$ cat src/rtl/pdp_mc_controller.sv
// Multicycle control unit for the PDP-style accumulator processor: fetch, decode,
// chained indirect, execute, run/halt and a sticky fault on illegal op, deep indirection or memory timeout.
module pdp_mc_controller #(
    parameter int OPW        = 3,
    parameter int IND_LEVELS = 1,
    parameter int WAIT_MAX   = 15
) (
    input  logic           clk,
    input  logic           rst,
    input  logic           start,
    input  logic [OPW-1:0] op,
    input  logic           i_bit,
    input  logic           ind_chain,
    input  logic           hlt_bit,
    input  logic           mem_ready,
    output logic           mem_read,
    output logic           mem_write,
    output logic [1:0]     mem_src,
    output logic           ld_ir,
    output logic           ld_ea,
    output logic           ea_src,
    output logic           ld_mdr,
    output logic           alu_src_a,
    output logic [1:0]     alu_src_b,
    output logic [1:0]     alu_fnc,
    output logic           ld_pc,
    output logic [1:0]     pc_src,
    output logic           ld_pc_cond,
    output logic           ld_acc,
    output logic           ld_cy,
    output logic           clr_acc,
    output logic [1:0]     write_src,
    output logic           busy,
    output logic           halted,
    output logic           fault
);

    localparam int DW  = (IND_LEVELS < 1) ? 1 : $clog2(IND_LEVELS + 1);
    localparam int WCW = (WAIT_MAX < 1) ? 1 : $clog2(WAIT_MAX + 1);

    localparam logic [2:0] OP_AND = 3'd0;
    localparam logic [2:0] OP_TAD = 3'd1;
    localparam logic [2:0] OP_ISZ = 3'd2;
    localparam logic [2:0] OP_DCA = 3'd3;
    localparam logic [2:0] OP_JMS = 3'd4;
    localparam logic [2:0] OP_JMP = 3'd5;
    localparam logic [2:0] OP_IOT = 3'd6;
    localparam logic [2:0] OP_OPR = 3'd7;

    typedef enum logic [2:0] {
        S_IDLE, S_FETCH, S_DECODE, S_IND, S_EXEC1, S_EXEC2, S_HALT, S_FAULT
    } state_t;

    typedef struct packed {
        logic       mem_read;
        logic       mem_write;
        logic [1:0] mem_src;
        logic       ld_ir;
        logic       ld_ea;
        logic       ea_src;
        logic       ld_mdr;
        logic       alu_src_a;
        logic [1:0] alu_src_b;
        logic [1:0] alu_fnc;
        logic       ld_pc;
        logic [1:0] pc_src;
        logic       ld_pc_cond;
        logic       ld_acc;
        logic       ld_cy;
        logic       clr_acc;
        logic [1:0] write_src;
        logic       busy;
        logic       halted;
        logic       fault;
    } ctl_t;

    state_t         state_r, state_s;
    logic [DW-1:0]  depth_r, depth_s;
    logic [WCW-1:0] wait_cnt_r, wait_cnt_s;
    logic [2:0]     op_q_r, op_q_s;
    logic           mem_acc_s;
    logic           illegal_s;
    logic [2:0]     op_lo_s;
    ctl_t           ctl_s, out_s;

    assign op_lo_s = op[2:0];

    if (OPW > 3) begin : g_wide_op
        assign illegal_s = |op[OPW-1:3];
    end else begin : g_narrow_op
        assign illegal_s = 1'b0;
    end

    // State, indirect depth, wait counter and latched opcode
    always_ff @(posedge clk) begin
        if (rst) begin
            state_r    <= S_IDLE;
            depth_r    <= '0;
            wait_cnt_r <= '0;
            op_q_r     <= 3'd0;
        end else begin
            state_r    <= state_s;
            depth_r    <= depth_s;
            wait_cnt_r <= wait_cnt_s;
            op_q_r     <= op_q_s;
        end
    end

    // Next-state and control decode; ld_* strobes tied to a memory access fire only on the ready cycle
    always_comb begin
        state_s   = state_r;
        depth_s   = depth_r;
        op_q_s    = op_q_r;
        mem_acc_s = 1'b0;
        ctl_s     = '0;
        case (state_r)
            S_IDLE: begin
                if (start) state_s = S_FETCH;
                else       state_s = S_IDLE;
            end
            S_FETCH: begin
                ctl_s.mem_read = 1'b1;
                ctl_s.mem_src  = 2'b00;
                mem_acc_s      = 1'b1;
                if (mem_ready) begin
                    ctl_s.ld_ir = 1'b1;
                    state_s     = S_DECODE;
                end else begin
                    state_s     = S_FETCH;
                end
            end
            S_DECODE: begin
                ctl_s.ld_pc  = 1'b1;
                ctl_s.pc_src = 2'b00;
                ctl_s.ld_ea  = 1'b1;
                ctl_s.ea_src = 1'b0;
                op_q_s       = op_lo_s;
                if (illegal_s) begin
                    state_s = S_FAULT;
                end else if (i_bit && (op_lo_s <= OP_JMP)) begin
                    state_s = S_IND;
                    depth_s = DW'(1);
                end else if (op_lo_s == OP_IOT) begin
                    state_s = S_FETCH;
                end else begin
                    state_s = S_EXEC1;
                end
            end
            S_IND: begin
                ctl_s.mem_read = 1'b1;
                ctl_s.mem_src  = 2'b01;
                mem_acc_s      = 1'b1;
                if (mem_ready) begin
                    ctl_s.ld_ea  = 1'b1;
                    ctl_s.ea_src = 1'b1;
                    if (!ind_chain)                  state_s = S_EXEC1;
                    else if (depth_r < DW'(IND_LEVELS)) depth_s = depth_r + DW'(1);
                    else                             state_s = S_FAULT;
                end else begin
                    state_s = S_IND;
                end
            end
            S_EXEC1: begin
                case (op_q_r)
                    OP_AND, OP_TAD: begin
                        ctl_s.mem_read = 1'b1;
                        ctl_s.mem_src  = 2'b01;
                        ctl_s.alu_fnc  = (op_q_r == OP_TAD) ? 2'b01 : 2'b00;
                        mem_acc_s      = 1'b1;
                        if (mem_ready) begin
                            ctl_s.ld_acc = 1'b1;
                            ctl_s.ld_cy  = (op_q_r == OP_TAD);
                            state_s      = S_FETCH;
                        end else begin
                            state_s      = S_EXEC1;
                        end
                    end
                    OP_ISZ: begin
                        ctl_s.mem_read = 1'b1;
                        ctl_s.mem_src  = 2'b01;
                        mem_acc_s      = 1'b1;
                        if (mem_ready) begin
                            ctl_s.ld_mdr = 1'b1;
                            state_s      = S_EXEC2;
                        end else begin
                            state_s      = S_EXEC1;
                        end
                    end
                    OP_DCA, OP_JMS: begin
                        ctl_s.mem_write = 1'b1;
                        ctl_s.mem_src   = 2'b01;
                        ctl_s.write_src = (op_q_r == OP_JMS) ? 2'b01 : 2'b00;
                        mem_acc_s       = 1'b1;
                        if (mem_ready) begin
                            ctl_s.clr_acc = (op_q_r == OP_DCA);
                            state_s       = (op_q_r == OP_JMS) ? S_EXEC2 : S_FETCH;
                        end else begin
                            state_s       = S_EXEC1;
                        end
                    end
                    OP_JMP: begin
                        ctl_s.ld_pc  = 1'b1;
                        ctl_s.pc_src = 2'b01;
                        state_s      = S_FETCH;
                    end
                    OP_OPR: begin
                        ctl_s.ld_acc  = 1'b1;
                        ctl_s.alu_fnc = 2'b11;
                        if (hlt_bit) state_s = S_HALT;
                        else         state_s = S_FETCH;
                    end
                    default: state_s = S_FETCH;
                endcase
            end
            S_EXEC2: begin
                case (op_q_r)
                    OP_ISZ: begin
                        ctl_s.mem_write = 1'b1;
                        ctl_s.mem_src   = 2'b01;
                        ctl_s.write_src = 2'b10;
                        ctl_s.alu_fnc   = 2'b10;
                        mem_acc_s       = 1'b1;
                        if (mem_ready) begin
                            ctl_s.ld_pc_cond = 1'b1;
                            state_s          = S_FETCH;
                        end else begin
                            state_s          = S_EXEC2;
                        end
                    end
                    OP_JMS: begin
                        ctl_s.ld_pc  = 1'b1;
                        ctl_s.pc_src = 2'b10;
                        state_s      = S_FETCH;
                    end
                    default: state_s = S_FETCH;
                endcase
            end
            S_HALT: begin
                ctl_s.halted = 1'b1;
                if (start) state_s = S_FETCH;
                else       state_s = S_HALT;
            end
            S_FAULT: begin
                ctl_s.fault = 1'b1;
                state_s     = S_FAULT;
            end
            default: state_s = S_FAULT;
        endcase

        // A stalled access times out after WAIT_MAX idle cycles; a ready on the last cycle still completes
        if (mem_acc_s && !mem_ready) begin
            if (wait_cnt_r == WCW'(WAIT_MAX)) begin
                state_s    = S_FAULT;
                wait_cnt_s = '0;
            end else begin
                wait_cnt_s = wait_cnt_r + WCW'(1);
            end
        end else begin
            wait_cnt_s = '0;
        end

        ctl_s.busy = (state_r != S_IDLE) && (state_r != S_HALT) && (state_r != S_FAULT);
    end

    // Reset forces every strobe low immediately, cancelling any in-flight access
    always_comb begin
        if (rst) out_s = '0;
        else     out_s = ctl_s;
    end

    assign mem_read   = out_s.mem_read;
    assign mem_write  = out_s.mem_write;
    assign mem_src    = out_s.mem_src;
    assign ld_ir      = out_s.ld_ir;
    assign ld_ea      = out_s.ld_ea;
    assign ea_src     = out_s.ea_src;
    assign ld_mdr     = out_s.ld_mdr;
    assign alu_src_a  = out_s.alu_src_a;
    assign alu_src_b  = out_s.alu_src_b;
    assign alu_fnc    = out_s.alu_fnc;
    assign ld_pc      = out_s.ld_pc;
    assign pc_src     = out_s.pc_src;
    assign ld_pc_cond = out_s.ld_pc_cond;
    assign ld_acc     = out_s.ld_acc;
    assign ld_cy      = out_s.ld_cy;
    assign clr_acc    = out_s.clr_acc;
    assign write_src  = out_s.write_src;
    assign busy       = out_s.busy;
    assign halted     = out_s.halted;
    assign fault      = out_s.fault;

endmodule

$ cat config.mk
export PLATFORM = ihp-sg13g2
export DESIGN_NAME = pdp_mc_controller
export DESIGN_NICKNAME = d
export VERILOG_FILES = /design/src/rtl/pdp_mc_controller.sv
export SDC_FILE = /design/constraint.sdc
export NUM_CORES = 1
export LEC_CHECK = 0
export BUFFER_PORTS_ARGS = -buffer_cell sg13g2_buf_2
export CAP_MARGIN = 20
export CORE_AREA = 35 35 98 101
export DETAILED_ROUTE_END_ITERATION = 10
export DIE_AREA = 0 0 133 136
export MAX_ROUTING_LAYER = Metal4
export PLACE_DENSITY = 0.74
export SYNTH_ARGS = -nofsm -noshare
export SYNTH_HDL_FRONTEND = slang
export SYNTH_SLANG_ARGS = --single-unit
$ cat constraint.sdc
create_clock -name clk -period 1.65 [get_ports clk]
set_input_delay 0.0825 -clock clk [delete_from_list [all_inputs] [get_ports clk]]
set_output_delay 0.0825 -clock clk [all_outputs]
set_load 0.02 [all_outputs]
# == Yosys cells after proc, flatten, opt, wreduce, memory -nomap -nowiden ==
# Index checks and enable logic that the tools add are counted.
# W data, S select, Z words.
# word_totals
ram_bits,0
elab_cells,105
output_inout_bits,25
in_bits,10
reg_bits,11
mem_bits_ro,0
latchBits,0
memories,0
# classes
n_mux,59
n_shift,0
bitwise,1
n_addsub,2
eq_ne,21
multipliers,0
n_reduce_logical,16
n_lt_le_gt_ge,2
div,0
# op_table
operator,n
$mux W3,19
$mux W25,1
$eq A3 B3 Y1 const B,8
$pmux W3 S8,1
$mux W1,22
$pmux W2 S2,4
$eq A3 B2 Y1 const B,4
$pmux W3 S4,1
$pmux W3 S3,1
$mux W2,4
$ne A2 B2 Y1 const B,4
$pmux W1 S2,4
$eq A3 B1 Y1 const B,2
$logic_not A3 Y1,2
$ne A3 B3 Y1 const B,2
$pmux W2 S3,1
$reduce_or A2 Y1,3
$reduce_or A3 Y1,2
$reduce_and A5 Y1,1
$reduce_or A5 Y1,1
$add A4 B1 Y4 const B,1
$eq A4 B4 Y1 const B,1
$logic_and A1 B1 Y1,4
$le A3 B3 Y1 const B,1
7 further kinds,7

# == Depth between registers and ports, before layout ==
# Gate-level depths: netlist of the first run.
# logic_depth
depth_word,7
ltp_mapped,6
depth_no_buf,5

# == Worst setup path before layout of the first run ==
# Ideal clock, no wire load.
# synth_path
kind,reg-to-output
from,reg state_r[0]
to,out ld_pc_cond
path_buffers,1
setup_slack_ns,0.490
arrival_ns,1.078
t_required_ns,1.567
stages_incl_launch_ff,6
path_cell_list,dfrbpq_1 > buf_8 > nand3b_1 > nor4_1 > inv_1 > nor2_1
# synth_between
elab_chain_cells,3
# synth_lines
item,line,source
"start, declared",77,"state_t state_r, state_s;"
"start signal, assigned",102,state_r <= state_s;
$eq A3 B3 Y1,116,case (state_r)
$mux W1,116,
$mux W25,267,if (rst) out_s = '0;
"end, declared",28,"output logic ld_pc_cond,"
# No other way between the ends.

# == Worst setup path after layout of the first run ==
# layout_path
from,reg op_q_r[1]
to,out mem_write
# layout_between
elab_chain_cells,5
word_cells_on_any_way,8
classes_between,eq/ne (3); mux (4); reduce/logical (1)
# layout_lines
item,line,source
"start, declared",80,"logic [2:0] op_q_r, op_q_s;"
"start signal, assigned",105,op_q_r <= op_q_s;
$eq A3 B3 Y1 / $eq A3 B2 Y1 (equally long branches),164,case (op_q_r)
$reduce_or A2 Y1,164,
$mux W1,164,
$pmux W1 S2 *,116,
$mux W25 *,267,
"end, declared",17,"output logic mem_write,"
# Mark *: on every way between the ends. The rest lies on a longest branch, timed or not.

==> results.py, run 1 <==
metrics = {
    "sta": {
        "tightestPinTransition_ns": 0.198,
        "grt_setup_unrepaired": "false",
        "slew_violations": 0,
        "slew_headroom": 0.921,
        "drv_fanout": 0,
        "setup_viol": 0,
        "max_clock_freq_mhz": 744,
        "min_period_over_period": 0.814,
        "finClkSkew_ns": 0.00522,
        "setup_ws_ns": 0.306,
        "fin_tns_setup_ns": 0,
        "finalCriticalPeriod_ns": 1.34,
        "hold_viol_final": 0,
    },
    "worst_hold_path": {
        "holdCritPathClass": "primary input to register",
    },
    "pwr": {
        "p_switching_w": 0.000128,
        "p_comb_frac": 0.188,
        "intPower_w": 0.000446,
        "power_leakage_nw": 111,
        "clockPowerShare": 0.160,
        "power_frac_seq": 0.652,
        "powerDensity_mw_per_mm2": 268,
        "switching_share": 0.224,
        "peakVddDrop_uv": 2980,
    },
    "grt": {
        "use_metal4": 0,
        "use_metal3": 0.0520,
        "global_route.usage.total": 0.0461,
        "grt_pass1_wl_um": 6700,
        "grt_pass1_vias": 1070,
        "grt-busiest-layer": "Metal2",
        "grt_overflow": 0,
        "antenna_found_initial": 0,
        "use_metal2": 0.0847,
        "grt_max_degree": 9,
    },
    "floorplan": {
        "rows": 16,
        "fp.coreArea_mm2": 0.00380,
        "start_util": 0.490,
        "fp.dieH_um": 136,
        "ioPinCount": 35,
        "taps": 0,
        "die_x_um": 133,
        "die_area_mm2": 0.0181,
    },
    "clock_network": {
        "cts_tree": "built",
        "path_clk_slew_ns": 0.07,
        "cts_root_buf": "buf_2",
        "cts_resized": 0,
        "clkSinkCount": 11,
        "clock_latency_ns": 0.16,
        "clockBufferDepth": 2,
        "cts_buffers": 3,
        "hold_buffers": 0,
        "h-tree-depth": 1,
        "postCtsSetupBuffers": 0,
    },
    "drt": {
        "postRouteAntennaNets": 0,
        "wl_per_cell_um": 23.1,
        "drt_wl_total_um": 4510,
        "drt_iter0_drc": 71,
        "vias": 1113,
        "dr.pass1.iters": 4,
        "drc": 0,
        "via_per_inst": 5.71,
    },
    "final_layout": {
        "drive_above_1_share": 0.200,
        "multi_input_area_mm2": 0.00105,
        "ff_latch_area_um2": 539,
        "area_growth_syn_to_layout_pct": 14.7,
        "n_fill_cell": 231,
        "diodes": 0,
        "fin_nets": 206,
    },
    "yosys": {
        "ys_ff_latch": 11,
        "synthTopCellsByArea": "dfrbpq_1 29%, a21oi_1 8.8%, nor2_1 8.6%",
        "synth_flop_cell": "dfrbpq_1",
        "yosys_warnings": 1,
        "netlist_instances": 151,
        "post_synth_num_cell_types": 31,
        "syn_area_per_cell_um2": 12.4,
        "synth.top_cells.by_count": "22 x nor2_1, 20 x nand2_1, 18 x a21oi_1, 11 x dfrbpq_1, 10 x inv_1",
        "syn_area_mm2": 0.00187,
        "synth_top_area_frac": 0.289,
        "yosysSeqAreaShare": 0.289,
        "yosys.area.top_type": "dfrbpq_1",
        "yosysMostFrequentCell": "nor2_1",
    },
    "critical_path": {
        "cp_data_required_time_ns": 1.57,
        "crit_slowest_cell": "dfrbpq_1",
        "max_stage_delay_ns": 0.23,
        "path_class": "register to primary output",
        "cp_cell_sequence": "buf_1 > nor2b_1 > a22oi_1 > nor2_1 > nor2_1 > nor4_1 > buf_2",
        "path_common_cell": "nor2_1",
        "cp_max_fo": 6,
        "crit_arrival_ns": 1.26,
        "endpoint_kind": "primary output",
        "critPathLaunchType": "register",
    },
    "flow_run": {
        "max_cap_violations": 0,
    },
    "placement": {
        "dpl.hpwl_um": 3870,
        "pre_cts_slack_ns": 0.514,
        "gp_congestion": 0.631,
        "port-buffer-count": 30,
    },
    "outcome": {
        "status": "finished clean",
    },
}
[path summary, 6_finish.rpt]
check                           depth (start not counted)  slack (ns)                     start                  endpoint
worst min register to register                          1        0.31  wait_cnt_r[0]$_SDFF_PP0_  wait_cnt_r[0]$_SDFF_PP0_
worst max-delay path                                    7        0.31    op_q_r[1]$_SDFFE_PP0P_                 mem_write
worst min-delay path                                    3         0.1                     op[0]    op_q_r[0]$_SDFFE_PP0P_
worst max register to register                          6        0.48    op_q_r[2]$_SDFFE_PP0P_     state_r[1]$_SDFF_PP0_
[stage by stage]
step           area (um2)  utilization  std cells  power [W]  hold slack (ns)
3_5_place_dp         2110        0.554        191   0.000487            0.267
6_report             2140        0.563        195   0.000574           0.0965
3_3_place_gp         2110        0.554        191   0.000485            0.268
2_1_floorplan        1960            -        164   0.000468            0.181
5_1_grt              2140        0.563        195   0.000598           0.0873
4_1_cts              2140        0.563        195   0.000575           0.0905
[routing by layer]
metal / vias to the layer above / routed length [um] / part of all wire
Metal1: 583 / - / -
Metal2: 491 / 2370 / 0.53
Metal5: - / 0 / 0
Metal3: 39 / 2000 / 0.44
Metal4: 0 / 138 / 0.031
[layout make-up]
class                   instances  share of cell area
clock buffers                   3              0.0127
inverters                      11              0.0305
multi-input cells             114               0.490
repair buffers                 40               0.161
clock inverters                 1             0.00254
flip-flops and latches         11               0.252
tie cells                      15              0.0509
[placed cells by master, fill, tap and decap left out]
cell type / n
a21oi_1: 18
a221oi_1: 1
a22oi_1: 5
and2_1: 3
buf_1: 10
buf_2: 33
dfrbpq_1: 11
inv_1: 11
inv_4: 1
mux2_1: 1
nand2_1: 20
nand2b_1: 5
nand3_1: 4
nand3b_1: 2
nor2_1: 22
nor2b_1: 3
nor2b_2: 1
nor3_1: 7
nor3_2: 3
nor4_1: 7
o21ai_1: 6
or2_1: 1
or2_2: 1
or3_1: 1
tiehi: 11
tielo: 4
xnor2_1: 2
xor2_1: 1
[power groups by stage]
stage | clock [W] | sequential, W | combinational, W
finish | 0.0000918 | 0.000375 | 0.000108
global placement | 0 | 0.000381 | 0.000104
detailed placement | 0 | 0.000382 | 0.000106
CTS | 0.0000948 | 0.000374 | 0.000106
global route | 0.000105 | 0.000374 | 0.000119
floorplan | 0 | 0.000382 | 0.0000864
[flip-flops by register name, summed over array words and instances, names as in the netlist]
signal,cells
op_q_r,3
state_r,3
depth_r,1
wait_cnt_r,4
[kinds of logic after synthesis]
| group | Yosys count | share of synthesized area |
|---|---|---|
| other | 2 | 0.00778 |
| buffers and inverters | 24 | 0.141 |
| AO/OA/AOI/OAI | 30 | 0.154 |
| flip-flops | 11 | 0.289 |
| XOR/XNOR | 3 | 0.0233 |
| AND/OR/NAND/NOR | 80 | 0.376 |
| multiplexers | 1 | 0.00973 |
[critical path, delay by kind of cell, from the launching register on]
kind	cells	cell delay, ns
flops	1	0.23
compound gates	1	0.12
simple gates	4	0.45
buf+inv	2	0.30
(Power assumes the default switching activity.)
==> inputs of run 2 (changes only) <==
--- a/config.mk
+++ b/config.mk
@@ -7,11 +7,11 @@
 export LEC_CHECK = 0
 export BUFFER_PORTS_ARGS = -buffer_cell sg13g2_buf_2
 export CAP_MARGIN = 20
-export CORE_AREA = 35 35 98 101
+export CORE_MARGIN = 35
+export CORE_UTILIZATION = 48
 export DETAILED_ROUTE_END_ITERATION = 10
-export DIE_AREA = 0 0 133 136
 export MAX_ROUTING_LAYER = Metal4
-export PLACE_DENSITY = 0.74
+export PLACE_DENSITY = 0.77
 export SYNTH_ARGS = -nofsm -noshare
 export SYNTH_HDL_FRONTEND = slang
 export SYNTH_SLANG_ARGS = --single-unit
==> constraint.sdc (replaced) <==
create_clock -name clk -period 1.2 [get_ports clk]
set_input_delay 0.06 -clock clk [delete_from_list [all_inputs] [get_ports clk]]
set_output_delay 0.06 -clock clk [all_outputs]
set_load 0.02 [all_outputs]
==> run 2 against run 1 <==
Net effect:
- via count grew 4.3%
- global-route usage is 0.50 points higher
- clock power rose by 51%
- largest power group unchanged
- highest routed layer unchanged
==> results.py, run 2 (synthesis results as in run 1) <==
metrics = {
    "drt": {
        "dr.pass1.iters": 4,
        "wl_per_cell_um": 24.0,
        "drt_iter0_drc": 64,
        "drt_wl_total_um": 4940,
        "postRouteAntennaNets": 0,
        "drc": 0,
        "via_per_inst": 5.64,
        "vias": 1161,
    },
    "worst_hold_path": {
        "worstHoldPathCells": 3,
        "min_to": "op_q_r[0]$_SDFFE_PP0P_",
        "holdCritPathClass": "primary input to register",
        "hp-start": "op[0]",
    },
    "clock_network": {
        "path_clk_slew_ns": 0.07,
        "cts_tree": "built",
        "clock_latency_ns": 0.18,
        "clkSinkCount": 11,
        "clockBufferDepth": 2,
        "cts_buffers": 3,
        "cts_root_buf": "buf_2",
        "h-tree-depth": 1,
    },
    "outcome": {
        "status": "finished clean",
    },
    "sta": {
        "grt_setup_unrepaired": "true",
        "drv_fanout": 0,
        "min_period_over_period": 0.974,
        "finalCriticalPeriod_ns": 1.17,
        "max_clock_freq_mhz": 855,
        "finClkSkew_ns": 0.00350,
        "slew_violations": 0,
        "tightestPinTransition_ns": 0.196,
        "slew_headroom": 0.922,
        "setup_viol": 0,
        "hold_viol_final": 0,
    },
    "final_layout": {
        "top_register": "wait_cnt_r",
        "final_common_cell": "buf_2",
        "largest_reg_flops": 4,
        "fin_cells": 206,
        "drive_above_1_share": 0.282,
        "final_util": 0.654,
        "layout_common_cells": "37 x buf_2, 20 x nor2_1, 18 x nand2_1, 18 x a21oi_1, 15 x buf_1",
        "fin_nets": 217,
        "design_area_mm2": 0.00230,
        "ff_latch_area_um2": 548,
        "multi_input_area_mm2": 0.00109,
        "diodes": 0,
        "top_regs": "wait_cnt_r (4), op_q_r (3), state_r (3)",
        "n_fill_cell": 206,
        "area_growth_syn_to_layout_pct": 23.1,
    },
    "grt": {
        "grt_pass1_vias": 1163,
        "grt_overflow": 0,
        "grt_max_degree": 9,
        "antenna_found_initial": 0,
        "grt_pass1_wl_um": 7480,
        "global_route.usage.total": 0.0511,
    },
    "placement": {
        "port-buffer-count": 30,
        "gp_congestion": 0.637,
        "place_inst": 192,
        "place_area_mm2": 0.00212,
        "dpl.hpwl_um": 4070,
    },
    "critical_path": {
        "crit_slowest_cell": "dfrbpq_2",
        "max_stage_delay_ns": 0.22,
        "critPathLaunchType": "register",
        "critPathBufInv": 2,
        "r2r_end": "state_r[2]$_SDFF_PP0_",
        "rr_worst_depth": 6,
        "cp_data_required_time_ns": 1.14,
        "cp_top_family": "simple AND/OR/NAND/NOR gates",
        "endpoint_kind": "primary output",
        "r2r_start": "state_r[0]$_SDFF_PP0_",
        "r2r_slack_ns": 0.12,
        "crit_arrival_ns": 1.11,
        "cp_max_fo": 6,
        "cp_cell_sequence": "nand2b_2 > nor3_2 > nand3b_1 > buf_4 > o21ai_1 > buf_2",
        "path_class": "register to primary output",
    },
    "flow_run": {
        "max_cap_violations": 0,
    },
    "floorplan": {
        "fp.coreArea_mm2": 0.00351,
        "fp.dieH_um": 132,
        "die_x_um": 132,
        "start_util": 0.531,
        "taps": 0,
        "rows": 15,
        "die_area_mm2": 0.0175,
        "ioPinCount": 35,
    },
    "pwr": {
        "power_leakage_nw": 84.3,
        "peakVddDrop_uv": 3900,
        "powerDensity_mw_per_mm2": 359,
    },
}
[run 2: changes by cell type in the layout (fill, tap and decap cells not counted), moves of 2 or more]
| cell | change |
|---|---|
| buf_1 | +5 |
| dfrbpq_1 | -5 |
| dfrbpq_2 | +5 |
| buf_2 | +4 |
| buf_4 | +2 |
| nand2_1 | -2 |
| nand2_2 | +2 |
| nor2_1 | -2 |
| nor2_2 | +2 |
| nor4_1 | -2 |
| nor4_2 | +2 |
[run 2: worst max-delay path by stage]
stage                     slack (ns)                   from          to  depth (start not counted)
after CTS                     -0.002  state_r[0]$_SDFF_PP0_      ld_acc                          6
after global routing           -0.05  state_r[0]$_SDFF_PP0_      ld_acc                          6
after floorplan                 0.06  state_r[0]$_SDFF_PP0_  ld_pc_cond                          5
after global placement          0.13  state_r[0]$_SDFF_PP0_      ld_acc                          5
after detailed placement        0.12  state_r[0]$_SDFF_PP0_      ld_acc                          5
final                           0.03  state_r[0]$_SDFF_PP0_      ld_acc                          6
[run 2: report_power, final]
group / internal (W) / switching (W)
clock network: 0.0000527 / 0.0000867
logic: 0.0000631 / 0.000100
registers: 0.000510 / 0.0000112
total: 0.000626 / 0.000198
[run 2: repair_timing]
action,4_1_cts,5_1_grt
gates resized for setup,6,12
setup buffers,1,9
hold buffers,0,0
pin swaps,1,6
endpoints found under the setup margin,9,9
[run 2: stage by stage]
step / setup WS [ns] / total power (W) / setup TNS [ns] / hold WS (ns)
2_1_floorplan: 0.0623 / 0.000644 / 0 / 0.159
5_1_grt: -0.0536 / 0.000859 / -0.203 / 0.0413
3_5_place_dp: 0.121 / 0.000671 / 0 / 0.243
6_report: 0.0310 / 0.000824 / 0 / 0.0537
3_3_place_gp: 0.134 / 0.000667 / 0 / 0.242
4_1_cts: -0.00154 / 0.000809 / -0.00154 / 0.0456
[run 2: cell type report]
| class | instances | area share |
|---|---|---|
| Timing Repair Buffer | 51 | 0.194 |
| Multi-Input combinational cell | 114 | 0.477 |
| Inverter | 11 | 0.0285 |
| Sequential cell | 11 | 0.239 |
| Tie cell | 15 | 0.0474 |
| Clock inverter | 1 | 0.00237 |
| Clock buffer | 3 | 0.0119 |
[run 2: tightest hold or removal path: stages]
cell,delay [ns]
buf_2,0.06
nand2_1,0.03
a21oi_1,0.05
[run 2: routing by layer]
layer	wire length, um	track usage
Metal4	60	0
Metal2	2440	0.0845
Metal3	2440	0.0652
Metal5	0	-
